### src/rtl/mips_pkg.sv
// Shared MIPS datapath definitions: widths, fetch FSM encodings,
// instruction field positions and the default reset vector.
package mips_pkg;

    localparam int INSTR_W = 32;
    localparam int IMM_W   = 16;

    localparam logic [31:0] RESET_VECTOR = 32'h0000_0000;

    localparam logic [1:0] ST_START = 2'd0;
    localparam logic [1:0] ST_REQ   = 2'd1;
    localparam logic [1:0] ST_HOLD  = 2'd2;
    localparam logic [1:0] ST_DRAIN = 2'd3;

    localparam int OPC_MSB = 31;
    localparam int OPC_LSB = 26;
    localparam int IMM_MSB = 15;
    localparam int IMM_LSB = 0;

    typedef struct packed {
        logic [INSTR_W-1:0] data;
        logic [31:0]        pc;
    } fetch_word_t;

    function automatic logic [31:0] word_align(input logic [31:0] a);
        return {a[31:2], 2'b00};
    endfunction

endpackage

### src/rtl/fetch_skid.sv
// One-entry holding register for an instruction word and its address,
// used when memory returns data while decode is stalled.
module fetch_skid
    import mips_pkg::*;
(
    input  logic        clk_i,
    input  logic        rst_i,
    input  logic        load_i,
    input  logic        drain_i,
    input  logic        clear_i,
    input  fetch_word_t word_i,
    output logic        full_o,
    output fetch_word_t word_o
);

    logic        full_q, full_d;
    fetch_word_t word_q, word_d;

    always_comb begin
        full_d = full_q;
        word_d = word_q;
        if (clear_i || drain_i) begin
            full_d = 1'b0;
        end else if (load_i) begin
            full_d = 1'b1;
            word_d = word_i;
        end
    end

    always_ff @(posedge clk_i or posedge rst_i) begin
        if (rst_i) begin
            full_q <= 1'b0;
            word_q <= '0;
        end else begin
            full_q <= full_d;
            word_q <= word_d;
        end
    end

    assign full_o = full_q;
    assign word_o = word_q;

endmodule

### src/rtl/instr_fetch.sv
// MIPS instruction-fetch stage: PC, imem req/ack, redirect and skid.
// Define FETCH_COUNT_EN to add the fetch_count consumption counter.
module instr_fetch
    import mips_pkg::*;
#(
    parameter logic [31:0] RESET_PC = RESET_VECTOR
) (
    input  logic               clock,
    input  logic               reset,
    input  logic               stall,
    input  logic               redirect,
    input  logic [31:0]        redirect_pc,
    output logic               imem_req,
    output logic [31:0]        imem_addr,
    input  logic               imem_ack,
    input  logic [INSTR_W-1:0] imem_data,
    output logic               valid,
    output logic [INSTR_W-1:0] instr,
    output logic [31:0]        instr_pc,
    output logic [31:0]        pc_plus4,
`ifdef FETCH_COUNT_EN
    output logic [31:0]        fetch_count,
`endif
    output logic [IMM_W-1:0]   imm
);

    logic [1:0]         state_q, state_d;
    logic               valid_q, valid_d;
    logic [INSTR_W-1:0] instr_q, instr_d;
    logic [31:0]        ipc_q, ipc_d;
    logic [31:0]        addr_q, addr_d;
    logic [31:0]        tgt_q, tgt_d;

    logic        consume;
    logic [31:0] rpc;
    logic [31:0] next_addr;
    logic        skid_load, skid_drain, skid_clear, skid_full;
    fetch_word_t skid_in, skid_out;

    assign consume   = valid_q & ~stall;
    assign rpc       = word_align(redirect_pc);
    assign next_addr = addr_q + 32'd4;
    assign skid_in   = '{data: imem_data, pc: addr_q};

    fetch_skid u_skid (
        .clk_i   (clock),
        .rst_i   (reset),
        .load_i  (skid_load),
        .drain_i (skid_drain),
        .clear_i (skid_clear),
        .word_i  (skid_in),
        .full_o  (skid_full),
        .word_o  (skid_out)
    );

    always_comb begin
        state_d    = state_q;
        valid_d    = valid_q;
        instr_d    = instr_q;
        ipc_d      = ipc_q;
        addr_d     = addr_q;
        tgt_d      = tgt_q;
        skid_load  = 1'b0;
        skid_drain = 1'b0;
        skid_clear = 1'b0;
        unique case (state_q)
            ST_START: begin
                state_d = ST_REQ;
            end
            ST_REQ: begin
                if (redirect) begin
                    valid_d = 1'b0;
                    if (imem_ack) begin
                        addr_d = rpc;
                    end else begin
                        tgt_d   = rpc;
                        state_d = ST_DRAIN;
                    end
                end else if (imem_ack) begin
                    addr_d = next_addr;
                    if (valid_q && stall) begin
                        skid_load = 1'b1;
                        state_d   = ST_HOLD;
                    end else begin
                        instr_d = imem_data;
                        ipc_d   = addr_q;
                        valid_d = 1'b1;
                    end
                end else if (consume) begin
                    valid_d = 1'b0;
                end
            end
            ST_HOLD: begin
                if (redirect) begin
                    valid_d    = 1'b0;
                    skid_clear = 1'b1;
                    addr_d     = rpc;
                    state_d    = ST_REQ;
                end else if (consume && skid_full) begin
                    instr_d    = skid_out.data;
                    ipc_d      = skid_out.pc;
                    skid_drain = 1'b1;
                    state_d    = ST_REQ;
                end
            end
            ST_DRAIN: begin
                // Outstanding word belongs to the abandoned path.
                if (redirect) begin
                    tgt_d = rpc;
                end else if (imem_ack) begin
                    addr_d  = tgt_q;
                    state_d = ST_REQ;
                end
            end
            default: begin
                state_d = ST_START;
            end
        endcase
    end

    always_ff @(posedge clock or posedge reset) begin
        if (reset) begin
            state_q <= ST_START;
            valid_q <= 1'b0;
            instr_q <= '0;
            ipc_q   <= '0;
            addr_q  <= RESET_PC;
            tgt_q   <= '0;
        end else begin
            state_q <= state_d;
            valid_q <= valid_d;
            instr_q <= instr_d;
            ipc_q   <= ipc_d;
            addr_q  <= addr_d;
            tgt_q   <= tgt_d;
        end
    end

`ifdef FETCH_COUNT_EN
    logic [31:0] cnt_q;

    always_ff @(posedge clock or posedge reset) begin
        if (reset) begin
            cnt_q <= '0;
        end else if (consume) begin
            cnt_q <= cnt_q + 32'd1;
        end
    end

    assign fetch_count = cnt_q;
`endif

    assign imem_req  = (state_q == ST_REQ) || (state_q == ST_DRAIN);
    assign imem_addr = addr_q;
    assign valid     = valid_q;
    assign instr     = instr_q;
    assign instr_pc  = ipc_q;
    assign pc_plus4  = ipc_q + 32'd4;
    assign imm       = instr_q[IMM_MSB:IMM_LSB];

endmodule

### config.mk
export PLATFORM = asap7
export DESIGN_NAME = instr_fetch
export DESIGN_NICKNAME = d
export VERILOG_FILES = /design/src/rtl/mips_pkg.sv /design/src/rtl/fetch_skid.sv /design/src/rtl/instr_fetch.sv
export SDC_FILE = /design/constraint.sdc
export NUM_CORES = 1
export LEC_CHECK = 0
export ABC_AREA = 1
export BUFFER_PORTS_ARGS = -buffer_cell BUFx2_ASAP7_75t_R
export CAP_MARGIN = 10
export CORE_MARGIN = 0.5
export CORE_UTILIZATION = 30
export CORNER = TC
export CTS_CLUSTER_DIAMETER = 15
export CTS_CLUSTER_SIZE = 8
export DETAILED_ROUTE_END_ITERATION = 8
export SYNTH_ARGS = -nofsm -noshare
export SYNTH_HDL_FRONTEND = slang
export SYNTH_SLANG_ARGS = --single-unit
### constraint.sdc
# times in ps, capacitances in fF
create_clock -name clock -period 1050 [get_ports clock]
set_input_delay 52.5 -clock clock [delete_from_list [all_inputs] [get_ports clock]]
set_output_delay 52.5 -clock clock [all_outputs]
set_load 0.5 [all_outputs]
# --- Yosys cells after proc, flatten, opt, wreduce, memory -nomap -nowiden ---
# Cells that the tools add are included.
classes:
  eq_ne: 20
  reduce_logical: 15
  n_mul: 0
  div_mod_pow: 0
  bitwise: 3
  shift: 0
  n_mux: 48
  order_cmp: 0
  add_sub_neg: 2
op_table:
  columns: ["cell", "count"]
  rows:
  - ["$mux W32", 18]
  - ["$pmux W32 S2", 3]
  - ["$pmux W32 S3", 1]
  - ["$add A32 B3 Y32 const B", 2]
  - ["$ne A2 B2 Y1 const B", 11]
  - ["$mux W1", 16]
  - ["$mux W2", 8]
  - ["$ne A3 B3 Y1 const B", 4]
  - ["$reduce_and A6 Y1", 2]
  - ["$ne A4 B4 Y1 const B", 2]
  - ["$pmux W2 S4", 1]
  - ["$reduce_and A4 Y1", 2]
  - ["$reduce_bool A2 Y1", 3]
  - ["$reduce_and A5 Y1", 1]
  - ["$eq A2 B2 Y1 const B", 2]
  - ["$reduce_bool A3 Y1", 1]
  - ["$eq A2 B1 Y1 const B", 1]
  - ["$logic_and A1 B1 Y1", 2]
  - ["$logic_not A2 Y1", 1]
  - ["$logic_or A1 B1 Y1", 2]
  - ["$not A1 Y1", 2]
  - ["$pmux W1 S2", 1]
  - ["$reduce_and A2 Y1", 1]
  - ["$and A1 B1 Y1", 1]
totals:
  out_inout_bits: 146
  latchBits: 0
  inputBits: 69
  mem_bits_rw: 0
  n_memories: 0
  mem_bits_ro: 0
  reg_bits: 196
  elab_cells: 97

# --- Longest topological paths before layout ---
# Gate-level depths: netlist (run 1).
depth:
  depth_word: 9
  mapped_depth: 10
  ltp_nobuf: 9

# --- By module ---
# A second synthesis (run 1) with hierarchy kept.
unflattened:
  hier_cells: 1413
  area_unflattened_um2: 191.319
modules_own_cells:
  columns: ["module", "cells_each", "area_per_inst_um2", "seq_area_each_um2", "instances"]
  rows:
  - ["instr_fetch", 1054, 130.097, 48.143, 1]
  - ["fetch_skid", 359, 61.221, 24.640, 1]

# --- Worst setup path before layout (run 1) ---
# No wires, ideal clock.
synth_timing:
  path_type: "register to output"
  start: "reg ipc_q[2], in the netlist instr_pc[2]"
  end: "out pc_plus4[31]"
  stages_incl_launch_ff: 8
  path_buffers: 0
  required_ps: 997.5
  arrival_ps: 252.1
  setup_slack_ps: 745.4
  cell_sequence: "DFFASRHQNx1 > NOR2x2 > NAND2x2 > NOR2x2 > NAND3x2 > NOR2x1 > NAND2x1 > XOR2x2"
synth_via:
  elab_chain_cells: 1
synth_lines:
  columns: ["element", "line", "source"]
  rows:
  - ["from (decl)", "instr_fetch.sv:30", "logic [31:0] ipc_q, ipc_d;"]
  - ["from (signal assigned)", "instr_fetch.sv:133", "ipc_q <= ipc_d;"]
  - ["$add A32 B3 Y32", "instr_fetch.sv:158", "assign pc_plus4 = ipc_q + 32'd4;"]
  - ["to (decl)", "instr_fetch.sv:20", "output logic [31:0] pc_plus4,"]
# Every way passes these cells.

# --- Worst setup path after layout (run 1) ---
layout_timing:
  start: "reg state_q[0]"
  end: "reg ipc_q[4], in the netlist instr_pc[4]"
layout_via:
  elab_chain_cells: 3
  elab_cells_between_ends: 10
  cone_classes: "7 x eq/ne; 1 x mux; 2 x reduce/logical"
layout_lines:
  columns: ["element", "line", "source"]
  rows:
  - ["from (decl)", "instr_fetch.sv:27", "logic [1:0] state_q, state_d;"]
  - ["from (signal assigned)", "instr_fetch.sv:130", "state_q <= state_d;"]
  - ["$eq A2 B2 Y1 / $eq A2 B1 Y1 (equally long branches)", "instr_fetch.sv:66", "unique case (state_q)"]
  - ["$ne A2 B2 Y1 (no line) / $reduce_bool A2 Y1 (equally long branches)", null, null]
  - ["$reduce_and A6 Y1 (no line)", null, null]
# Several ways; a longest one is shown, not always the timed one.
# A chain may end at the register's enable or synchronous reset.

==> flow_metrics.py, run 1 <==
metrics = {
    "outcome": {
        "status": "complete, no violations",
    },
    "final_layout": {
        "num-nets-final": 1702,
        "diodes": 0,
        "drive_gt1_share_pct": 25.1,
        "areaGrowthSynthToFinish_pct": 20.5,
        "design_area_sq_um": 199,
        "n_fill_cell": 2572,
        "final_util_pct": 36.6,
        "final_cells": 1818,
    },
    "timing": {
        "final_max_slew_viol_count": 0,
        "timing_hold_violations_final": 0,
        "setup_viol": 0,
        "timing.final.crit_share_pct": 50.7,
        "rsz0062_at_grt": "false",
        "relSlewSlack_pct": 24.3,
        "finalSetupTns_ps": 0,
        "finalClockSkew_ps": 13.8,
        "worstMarginPinSlew_ps": 242,
        "min_period_ps": 532,
        "whs_ps": 5.15,
        "fmax_mhz": 1880,
        "setup_ws_ps": 518,
    },
    "synthesis": {
        "synth_comb_area_leader": "simple AND/OR/NAND/NOR gates",
        "async_reset_ff_share_pct": 100,
        "yosys_warnings": 1,
        "syn_inst": 1222,
        "synth_area_sq_um": 165,
        "yosysSeqAreaShare_pct": 43.1,
        "synth.most_common_cell": "NOR2x1",
        "synth_area_leaders": "DFFASRHQNx1 (43%), NOR2x1 (13%), AO21x1 (9.0%)",
        "synth.distinct_cells": 38,
        "syn_area_per_cell_sq_um": 0.135,
        "synth_common_cells": "NOR2x1 (237), DFFASRHQNx1 (188), AO21x1 (170), INVx1 (134), NAND2x1 (122)",
        "synthXorXnorAreaFrac_pct": 2.13,
        "synth_seq_cells": 188,
        "synth_simple_gate_area_share_pct": 25.3,
        "yosys.area.top_type": "DFFASRHQNx1",
        "netlist.area_leader.share_pct": 43.1,
        "synth-compound-area-share_pct": 20.7,
        "synth_fa_ha_area_share_pct": 0,
        "synthFlopType": "DFFASRHQNx1",
    },
    "min_path": {
        "hold_end": "tgt_q[10]",
        "whs_path_depth": 3,
        "min_from": "redirect_pc[10]",
        "hp-class": "primary input to register",
    },
    "place": {
        "routabilityCongestion": 0.553,
        "numPortBuffers": 206,
        "dpl.cell_count": 1715,
        "placed_area_sq_um": 187,
        "place_ws_ps": 516,
        "dp_hpwl_microns": 2630,
    },
    "global_routing": {
        "first_global_vias": 10458,
        "grt_start_max_net_pins": 107,
        "grt_pass1_wl_microns": 5640,
        "overflow": 0,
        "grt.total_usage_pct": 7.58,
    },
    "power": {
        "vdd_drop_max_mv": 1.55,
        "switching_share_pct": 38.6,
        "total_leakage_power_nw": 128,
        "power_density_nw_per_um2": 5950,
        "power.switching_mw": 0.458,
        "combPwrFrac_pct": 42.1,
        "pwr-share-seq_pct": 38.9,
        "p_clk_share_pct": 18.9,
        "p_int_mw": 0.728,
        "finalPower_mw": 1.19,
    },
    "worst_setup_path": {
        "slowest_stage": "DFFASRHQNx1",
        "crit_fanout": 99,
        "rr_endpoint": "instr_pc[4]",
        "path_cells": "INVx3, NOR2x2, INVx4, OA21x2, AOI211x1, BUFx3, BUFx6f, NAND2x1, OAI21x1",
        "worst_r2r_startpoint": "state_q[0]",
        "cp-start-kind": "register",
        "ff2ff_setup_slack_ps": 518,
        "critical_path.top_delay_family": "buffers and inverters",
        "crit_type": "register to register",
        "cp-end-kind": "register",
        "crit_buf_inv": 4,
        "reg2regPathDepth": 9,
        "arrival_ps": 603,
        "slowest_delay_ps": 87,
        "worstPathRequired_ps": 1121,
    },
    "route": {
        "drc": 0,
        "dr.pass1.iters": 4,
        "ant_nets": 0,
        "first_iter_violations": 245,
        "vias_per_cell": 6.50,
        "routedWlPerCell_microns": 2.01,
        "wirelength_microns": 3660,
        "vias": 11824,
    },
    "floorplanning": {
        "die_w_microns": 24.5,
        "fp.dieH_microns": 24.5,
        "row_count": 86,
        "die_area_sq_um": 599,
        "initial_core_util_pct": 30.4,
        "core_area_sq_um": 544,
        "io_pins": 215,
    },
    "clocking": {
        "clock_latency_ps": 88,
        "cts_sinks": 188,
        "cts_resized": 0,
        "cts_made_buffers": 17,
        "postCtsSetupBuffers": 0,
        "holdBufCountCts": 63,
        "root_buffer": "BUFx8",
        "htreeDepth": 4,
        "cts_tree": "built",
        "cts_buffer_depth": 2,
        "clk_pin_slew_ps": 15,
    },
    "job": {
        "maxCapViolCount": 0,
    },
}
power groups by stage:
stage	sequential (mW)	combinational, mW	clock (mW)
after floorplan	0.453	0.395	0
after global placement	0.465	0.495	0
after detailed placement	0.467	0.499	0
after CTS	0.463	0.504	0.229
after global routing	0.471	0.533	0.235
final	0.462	0.500	0.224
routing by layer:
layer	vias to the layer above	wire [microns]	GRT usage, %	share of wire (%)
M4	129	321	2.10	8.8
M5	2	110	2.23	3.0
M1	4512	-	-	-
M7	-	0	0	0
M2	6572	1550	19.2	42
M6	0	0	0	0
M3	609	1680	13.8	46
logic make-up (layout without fill, tap and decap cells):
kind of cell | Yosys count | after routing
xor gates and xnor gates | 22 | 22
other | 2 | 194
buffers and inverters | 227 | 459
and+or+nand+nor | 453 | 453
AOI/OAI and AO/OA | 330 | 330
DFF | 188 | 188
sequential cells by signal, indices dropped and copies added (netlist names):
| register | count |
|---|---|
| instr | 32 |
| valid | 1 |
| state_q | 2 |
| u_skid.full_o | 1 |
| u_skid.word_o | 62 |
| imem_addr | 30 |
| tgt_q | 30 |
| instr_pc | 30 |
area by class of cell:
| cell class | instances | area [sq um] | share of cell area [%] |
|---|---|---|---|
| tap | 172 | 5.02 | 2.52 |
| tie | 194 | 8.49 | 4.26 |
| multi-input combinational | 805 | 79.6 | 39.9 |
| timing repair buffer | 286 | 21.1 | 10.6 |
| sequential | 188 | 71.3 | 35.8 |
| clock inverter | 9 | 1.14 | 0.571 |
| clock buffer | 23 | 6.28 | 3.15 |
| inverter | 141 | 6.42 | 3.22 |
cells in the final DEF (no fill, tap or decap), types with 8 or more instances in the layout:
cell	count
AO21x1	170
BUFx16f	16
OA21x2	8
TIEHIx1	188
NOR2x2	9
NAND2x1	122
AND2x2	33
BUFx2	278
AND3x1	17
INVx1	133
XOR2x2	22
DFFASRHQNx1	188
OAI21x1	87
AO32x1	20
AOI21x1	23
AOI22x1	11
NAND3x1	14
NOR2x1	237
how the worst max path moves through the flow:
| stage | from | end | slack (ps) | cells past startpoint |
|---|---|---|---|---|
| floorplan | reset | imem_addr[10] | 483 | 1 |
| global placement | state_q[0] | instr_pc[2] | 526 | 9 |
| detailed placement | state_q[0] | instr_pc[4] | 516 | 9 |
| CTS | state_q[0] | instr_pc[4] | 515 | 9 |
| global route | state_q[0] | instr_pc[4] | 492 | 9 |
| finish | state_q[0] | instr_pc[4] | 518 | 9 |
tightest hold or removal path, stage by stage:
cell    delay [ps]
BUFx2           15
BUFx2           18
AO21x1          20
(Power assumes the default switching activity.)
==> inputs of run 2 (changes only) <==
--- a/config.mk
+++ b/config.mk
@@ -5,7 +5,7 @@
 export SDC_FILE = /design/constraint.sdc
 export NUM_CORES = 1
 export LEC_CHECK = 0
-export ABC_AREA = 1
+export ABC_AREA = 0
 export BUFFER_PORTS_ARGS = -buffer_cell BUFx2_ASAP7_75t_R
 export CAP_MARGIN = 10
 export CORE_MARGIN = 0.5
==> constraint.sdc (replaced) <==
# times in ps, capacitances in fF
create_clock -name clock -period 440 [get_ports clock]
set_input_delay 22 -clock clock [delete_from_list [all_inputs] [get_ports clock]]
set_output_delay 22 -clock clock [all_outputs]
set_load 0.5 [all_outputs]
==> run 2 against run 1 <==
Net effect: synthesized cell count fell by 7.4%; combinational power rose by 84%; via count grew 6.6%; worst setup slack worse by 500 ps; sequential share of layout area fell by 0.47 points; flip-flop and latch count unchanged; core utilization is 2.4 points higher; clock skew down 6.4 ps; critical path depth is 3 lower; critical endpoint is now pc_plus4[31]; largest power group is now sequential cells.
==> flow_metrics.py, run 2 <==
metrics = {
    "worst_setup_path": {
        "crit_buf_inv": 1,
        "crit_type": "register to output port",
        "cp-start-kind": "register",
        "worstPathRequired_ps": 418,
        "arrival_ps": 400,
        "cp-end-kind": "output port",
        "rr_endpoint": "instr_pc[2]",
        "slowest_stage": "DFFASRHQNx1",
        "ff2ff_setup_slack_ps": 52,
        "crit_fanout": 7,
        "critical_path.top_delay_family": "simple AND/OR/NAND/NOR gates",
        "cp.depth": 6,
        "crit_top_cell": "OR5x1",
        "worst_r2r_startpoint": "state_q[1]",
        "reg2regPathDepth": 6,
        "endpoint": "pc_plus4[31]",
        "slowest_delay_ps": 81,
        "cp-startpoint": "instr_pc[18]",
        "path_cells": "OR5x1, OR5x1, OR3x1, OR4x1, XNOR2x1, BUFx2",
    },
    "clocking": {
        "root_buffer": "BUFx8",
        "cts_made_buffers": 17,
        "cts_tree": "built",
        "cts_sinks": 188,
        "clk_pin_slew_ps": 15,
        "htreeDepth": 4,
        "clock_latency_ps": 81,
        "cts_buffer_depth": 2,
    },
    "timing": {
        "finalSetupTns_ps": 0,
        "min_period_ps": 422,
        "fmax_mhz": 2370,
        "timing.final.crit_share_pct": 95.9,
        "rsz0062_at_grt": "false",
        "relSlewSlack_pct": 34.3,
        "finalClockSkew_ps": 7.41,
        "worstMarginPinSlew_ps": 210,
        "timing_hold_violations_final": 0,
        "setup_viol": 0,
        "final_max_slew_viol_count": 0,
    },
    "route": {
        "wirelength_microns": 4090,
        "dr.pass1.iters": 4,
        "vias_per_cell": 6.84,
        "vias": 12604,
        "wl_m2_microns": 1680,
        "routedWlPerCell_microns": 2.22,
        "wl_m4_microns": 348,
        "wl_m3_microns": 1910,
        "ant_nets": 0,
        "drc": 0,
        "first_iter_violations": 228,
    },
    "floorplanning": {
        "row_count": 84,
        "die_area_sq_um": 570,
        "die_w_microns": 23.9,
        "fp.dieH_microns": 23.9,
        "io_pins": 215,
        "initial_core_util_pct": 30.4,
        "core_area_sq_um": 517,
    },
    "synthesis": {
        "synth_common_cells": "DFFASRHQNx1 (188), NAND2x1 (145), INVx1 (126), BUFx2 (104), OA21x2 (102)",
        "yosysSeqAreaShare_pct": 45.4,
        "yosys_warnings": 1,
        "async_reset_ff_share_pct": 100,
        "synthFlopType": "DFFASRHQNx1",
        "synth_seq_cells": 188,
        "synth.most_common_cell": "DFFASRHQNx1",
        "syn_area_per_cell_sq_um": 0.139,
        "synth.distinct_cells": 40,
        "synth_area_leaders": "DFFASRHQNx1 (45%), NAND2x1 (8.1%), OA21x2 (6.6%)",
        "yosys.area.top_type": "DFFASRHQNx1",
        "netlist.area_leader.share_pct": 45.4,
        "syn_inst": 1132,
        "synth_area_sq_um": 157,
    },
    "global_routing": {
        "first_global_vias": 11564,
        "grt.total_usage_pct": 8.71,
        "overflow": 0,
        "grt_start_max_net_pins": 71,
        "grt_pass1_wl_microns": 6220,
    },
    "place": {
        "numPortBuffers": 206,
        "dpl.cell_count": 1616,
        "dp_hpwl_microns": 2760,
        "routabilityCongestion": 0.569,
    },
    "final_layout": {
        "drive_gt1_share_pct": 38.0,
        "diodes": 0,
        "final_util_pct": 39.1,
        "num-nets-final": 1732,
        "mostFrequentLayoutCell": "BUFx2",
        "layout_common_cells": "BUFx2 (396), DFFASRHQNx1 (188), TIEHIx1 (188), NAND2x1 (145), INVx1 (125)",
        "largest_register_ff_count": 62,
        "final_cells": 1843,
        "areaGrowthSynthToFinish_pct": 28.6,
        "n_fill_cell": 2612,
    },
    "job": {
        "maxCapViolCount": 0,
    },
    "power": {
        "vdd_drop_max_mv": 3.53,
        "total_leakage_power_nw": 141,
        "power_density_nw_per_um2": 11900,
    },
    "min_path": {
        "hp-class": "primary input to register",
    },
    "outcome": {
        "status": "complete, no violations",
    },
}
run 2: changes by cell type in the layout (fill, tap and decap cells not counted), moves of 19 or more:
| cell | previous run | this run |
|---|---|---|
| OR4x1 | 1 | 22 |
| AND4x1 | 1 | 47 |
| OAI21x1 | 87 | 38 |
| NOR2x1 | 237 | 11 |
| OR3x1 | 5 | 64 |
| XNOR2x2 | 0 | 19 |
| XOR2x2 | 22 | 1 |
| BUFx2 | 278 | 396 |
| NAND2x1 | 122 | 145 |
| AO21x1 | 170 | 86 |
| OA21x2 | 8 | 102 |
run 2: layer usage:
metal	track usage, %	share of wire, %
M2	21.5	41
M3	16.5	47
M4	2.11	8.5
M5	2.63	3.7
M6	0	0
M7	0	0
run 2: kinds of logic (layout without fill, tap and decap cells):
kind of cell	Yosys count	after routing	synth area share, %
AOI/OAI and AO/OA	327	327	22.8
and+or+nand+nor	358	358	20.9
xor gates and xnor gates	21	21	2.15
DFF	188	188	45.4
other	2	194	0.0557
buffers and inverters	235	586	8.63
adders and majority gates	1	1	0.0835
run 2: report_power, final:
| group | internal, mW | switching (mW) | total (mW) | leakage (nW) |
|---|---|---|---|---|
| Combinational | 0.519 | 0.401 | 0.920 | 95.3 |
| Sequential | 0.775 | 0.187 | 0.962 | 34.9 |
| Clock | 0.291 | 0.223 | 0.514 | 10.3 |
| Total | 1.59 | 0.810 | 2.40 | 141 |
run 2: layout make-up:
| type | count | area (sq um) | share of cell area (%) |
|---|---|---|---|
| Clock buffer | 20 | 5.79 | 2.87 |
| Clock inverter | 11 | 1.44 | 0.715 |
| Tap cell | 168 | 4.90 | 2.43 |
| Tie cell | 194 | 8.49 | 4.20 |
| Sequential cell | 188 | 71.3 | 35.3 |
| Multi-Input combinational cell | 707 | 72.2 | 35.8 |
| Timing Repair Buffer | 428 | 32.2 | 16.0 |
| Inverter | 127 | 5.63 | 2.79 |
run 2: worst min-delay path by stage:
stage,start,endpoint,depth (start not counted)
4_1_cts,redirect_pc[9],tgt_q[9],4
3_5_place_dp,reset,u_skid.word_o[33],2
3_3_place_gp,reset,u_skid.word_o[33],2
2_1_floorplan,redirect_pc[16],imem_addr[16],2
5_1_grt,redirect_pc[20],tgt_q[20],4
6_report,redirect_pc[20],tgt_q[20],4
run 2: worst min-delay path: cells and delay by family:
kind,cells,cell delay (ps)
AO/OA/AOI/OAI,1,22
buffers and inverters,3,53
run 2: what timing repair did:
action	in CTS	in global routing
hold endpoints to repair	182	4
setup buffers	2	5
endpoints found under the setup margin	1	3
hold buffers	185	4
resized for setup	1	1
pin swaps	0	3
run 2: per-stage QoR:
step | cell area [sq um] | hold WS [ps] | setup WS (ps) | power [mW]
final | 202 | 3.22 | 18.1 | 2.40
after detailed placement | 180 | 48.3 | 66.3 | 1.82
after global placement | 180 | 47.4 | 68.0 | 1.81
after CTS | 201 | 0.0796 | 1.72 | 2.40
after global routing | 202 | 0.0938 | 3.41 | 2.49
after floorplan | 165 | 32.6 | 120 | 1.55
==> inputs of run 3 (changes only) <==
==> constraint.sdc (replaced) <==
# times in ps, capacitances in fF
create_clock -name clock -period 510 [get_ports clock]
set_input_delay 25.5 -clock clock [delete_from_list [all_inputs] [get_ports clock]]
set_output_delay 25.5 -clock clock [all_outputs]
set_load 0.5 [all_outputs]
==> run 3 against run 2 <==
Net effect: clock skew is 0.90 ps lower; core utilization fell by 1.1 points; die area unchanged; critical path type unchanged.
==> flow_metrics.py, run 3 (synthesis gave the netlist of run 2 again) <==
metrics = {
    "worst_setup_path": {
        "cp-end-kind": "output port",
        "crit_type": "register to output port",
        "arrival_ps": 436,
        "rr_endpoint": "imem_addr[2]",
        "ff2ff_setup_slack_ps": 90,
        "worst_r2r_startpoint": "state_q[0]",
        "cp-start-kind": "register",
        "reg2regPathDepth": 6,
        "worstPathRequired_ps": 485,
        "crit_fanout": 11,
    },
    "timing": {
        "min_period_ps": 462,
        "setup_ws_ps": 48.4,
        "fmax_mhz": 2170,
        "final_max_slew_viol_count": 0,
        "finalClockSkew_ps": 6.51,
        "timing.final.crit_share_pct": 90.5,
        "setup_viol": 0,
        "finalSetupTns_ps": 0,
        "rsz0062_at_grt": "false",
        "timing_hold_violations_final": 0,
        "relSlewSlack_pct": 27.1,
        "worstMarginPinSlew_ps": 233,
    },
    "route": {
        "first_iter_violations": 229,
        "routedWlPerCell_microns": 2.25,
        "dr.pass1.iters": 4,
        "vias": 12410,
        "vias_per_cell": 6.99,
        "wirelength_microns": 4000,
        "drc": 0,
        "ant_nets": 0,
    },
    "floorplanning": {
        "initial_core_util_pct": 30.4,
        "row_count": 84,
        "core_area_sq_um": 517,
        "die_area_sq_um": 570,
        "io_pins": 215,
        "die_w_microns": 23.9,
        "fp.dieH_microns": 23.9,
    },
    "final_layout": {
        "mostFrequentLayoutCell": "BUFx2",
        "num-nets-final": 1667,
        "layout_common_cells": "BUFx2 (347), DFFASRHQNx1 (188), TIEHIx1 (188), NAND2x1 (145), INVx1 (125)",
        "final_util_pct": 38.0,
        "largest_register_ff_count": 62,
        "drive_gt1_share_pct": 35.3,
        "areaGrowthSynthToFinish_pct": 24.9,
        "diodes": 0,
    },
    "global_routing": {
        "grt_use_m3_pct": 15.9,
        "grt_start_max_net_pins": 82,
        "grt_pass1_wl_microns": 6090,
        "gr-max-usage-layer": "M2",
        "grtUsagem4_pct": 2.14,
        "first_global_vias": 11366,
        "overflow": 0,
        "grt.total_usage_pct": 8.49,
        "m2_usage_pct": 21.1,
    },
    "clocking": {
        "holdBufCountCts": 138,
        "cts_made_buffers": 17,
        "cts_buffer_depth": 2,
        "htreeDepth": 4,
        "clock_latency_ps": 80,
        "clk_pin_slew_ps": 15,
        "postCtsSetupBuffers": 0,
        "cts_resized": 0,
        "cts_sinks": 188,
        "root_buffer": "BUFx8",
        "cts_tree": "built",
    },
    "place": {
        "numPortBuffers": 206,
        "place_ws_ps": 97.3,
        "dp_hpwl_microns": 2710,
        "routabilityCongestion": 0.563,
    },
    "min_path": {
        "hp-class": "primary input to register",
        "hold_end": "u_skid.word_o[63]",
        "whs_path_depth": 4,
        "min_from": "imem_data[31]",
    },
    "job": {
        "maxCapViolCount": 0,
    },
    "power": {
        "power_density_nw_per_um2": 10300,
        "total_leakage_power_nw": 134,
        "finalPower_mw": 2.02,
        "vdd_drop_max_mv": 3.19,
    },
    "outcome": {
        "status": "complete, no violations",
    },
}
-- run 3: how the worst max path moves through the flow --
stage,start,end,slack [ps],cells past startpoint
2_1_floorplan,imem_addr[18],imem_addr[28],190,5
3_3_place_gp,state_q[0],imem_addr[2],101,6
3_5_place_dp,state_q[0],imem_addr[2],97,6
4_1_cts,instr_pc[3],pc_plus4[22],42,6
5_1_grt,instr_pc[3],pc_plus4[22],31,6
6_report,instr_pc[3],pc_plus4[22],48,6
-- run 3: layout make-up --
type / instances / area, sq um
repair buffers: 363 / 27.0
fillers: 2560 / 321
inverters: 127 / 5.63
well taps: 168 / 4.90
clock inverters: 8 / 0.729
multi-input cells: 707 / 72.2
clock buffers: 21 / 5.99
tie cells: 194 / 8.49
flip-flops and latches: 188 / 71.3
-- run 3: through the flow --
| step | instances | instance area [sq um] | hold WS [ps] |
|---|---|---|---|
| after global routing | 1776 | 196 | 0.383 |
| after CTS | 1774 | 196 | 0.0878 |
| after global placement | 1607 | 179 | 54.1 |
| final | 1776 | 196 | 4.60 |
| after floorplan | 1324 | 165 | 36.1 |
| after detailed placement | 1607 | 179 | 53.6 |
-- run 3: critical path, cell delays in order, from the launching register on --
cell and delay, ps:
DFFASRHQNx1 74, OR5x1 57, OR3x1 65, OR3x1 57, OR5x1 53, XNOR2x2 30, BUFx2 17
-- run 3: per-layer routing --
layer | vias up | part of all wire [%] | routed length, microns
M1 | 4589 | - | -
M2 | 6936 | 42 | 1660
M3 | 730 | 46 | 1850
M4 | 155 | 8.6 | 344
M5 | 0 | 3.7 | 147
M6 | 0 | 0 | 0
M7 | - | 0 | 0
-- run 3: power by group --
| part | internal, mW | leakage, nW | switching, mW | total [mW] |
|---|---|---|---|---|
| clock network | 0.256 | 10.3 | 0.183 | 0.438 |
| logic | 0.413 | 88.4 | 0.330 | 0.744 |
| registers | 0.669 | 34.9 | 0.165 | 0.834 |
| total | 1.34 | 134 | 0.678 | 2.02 |
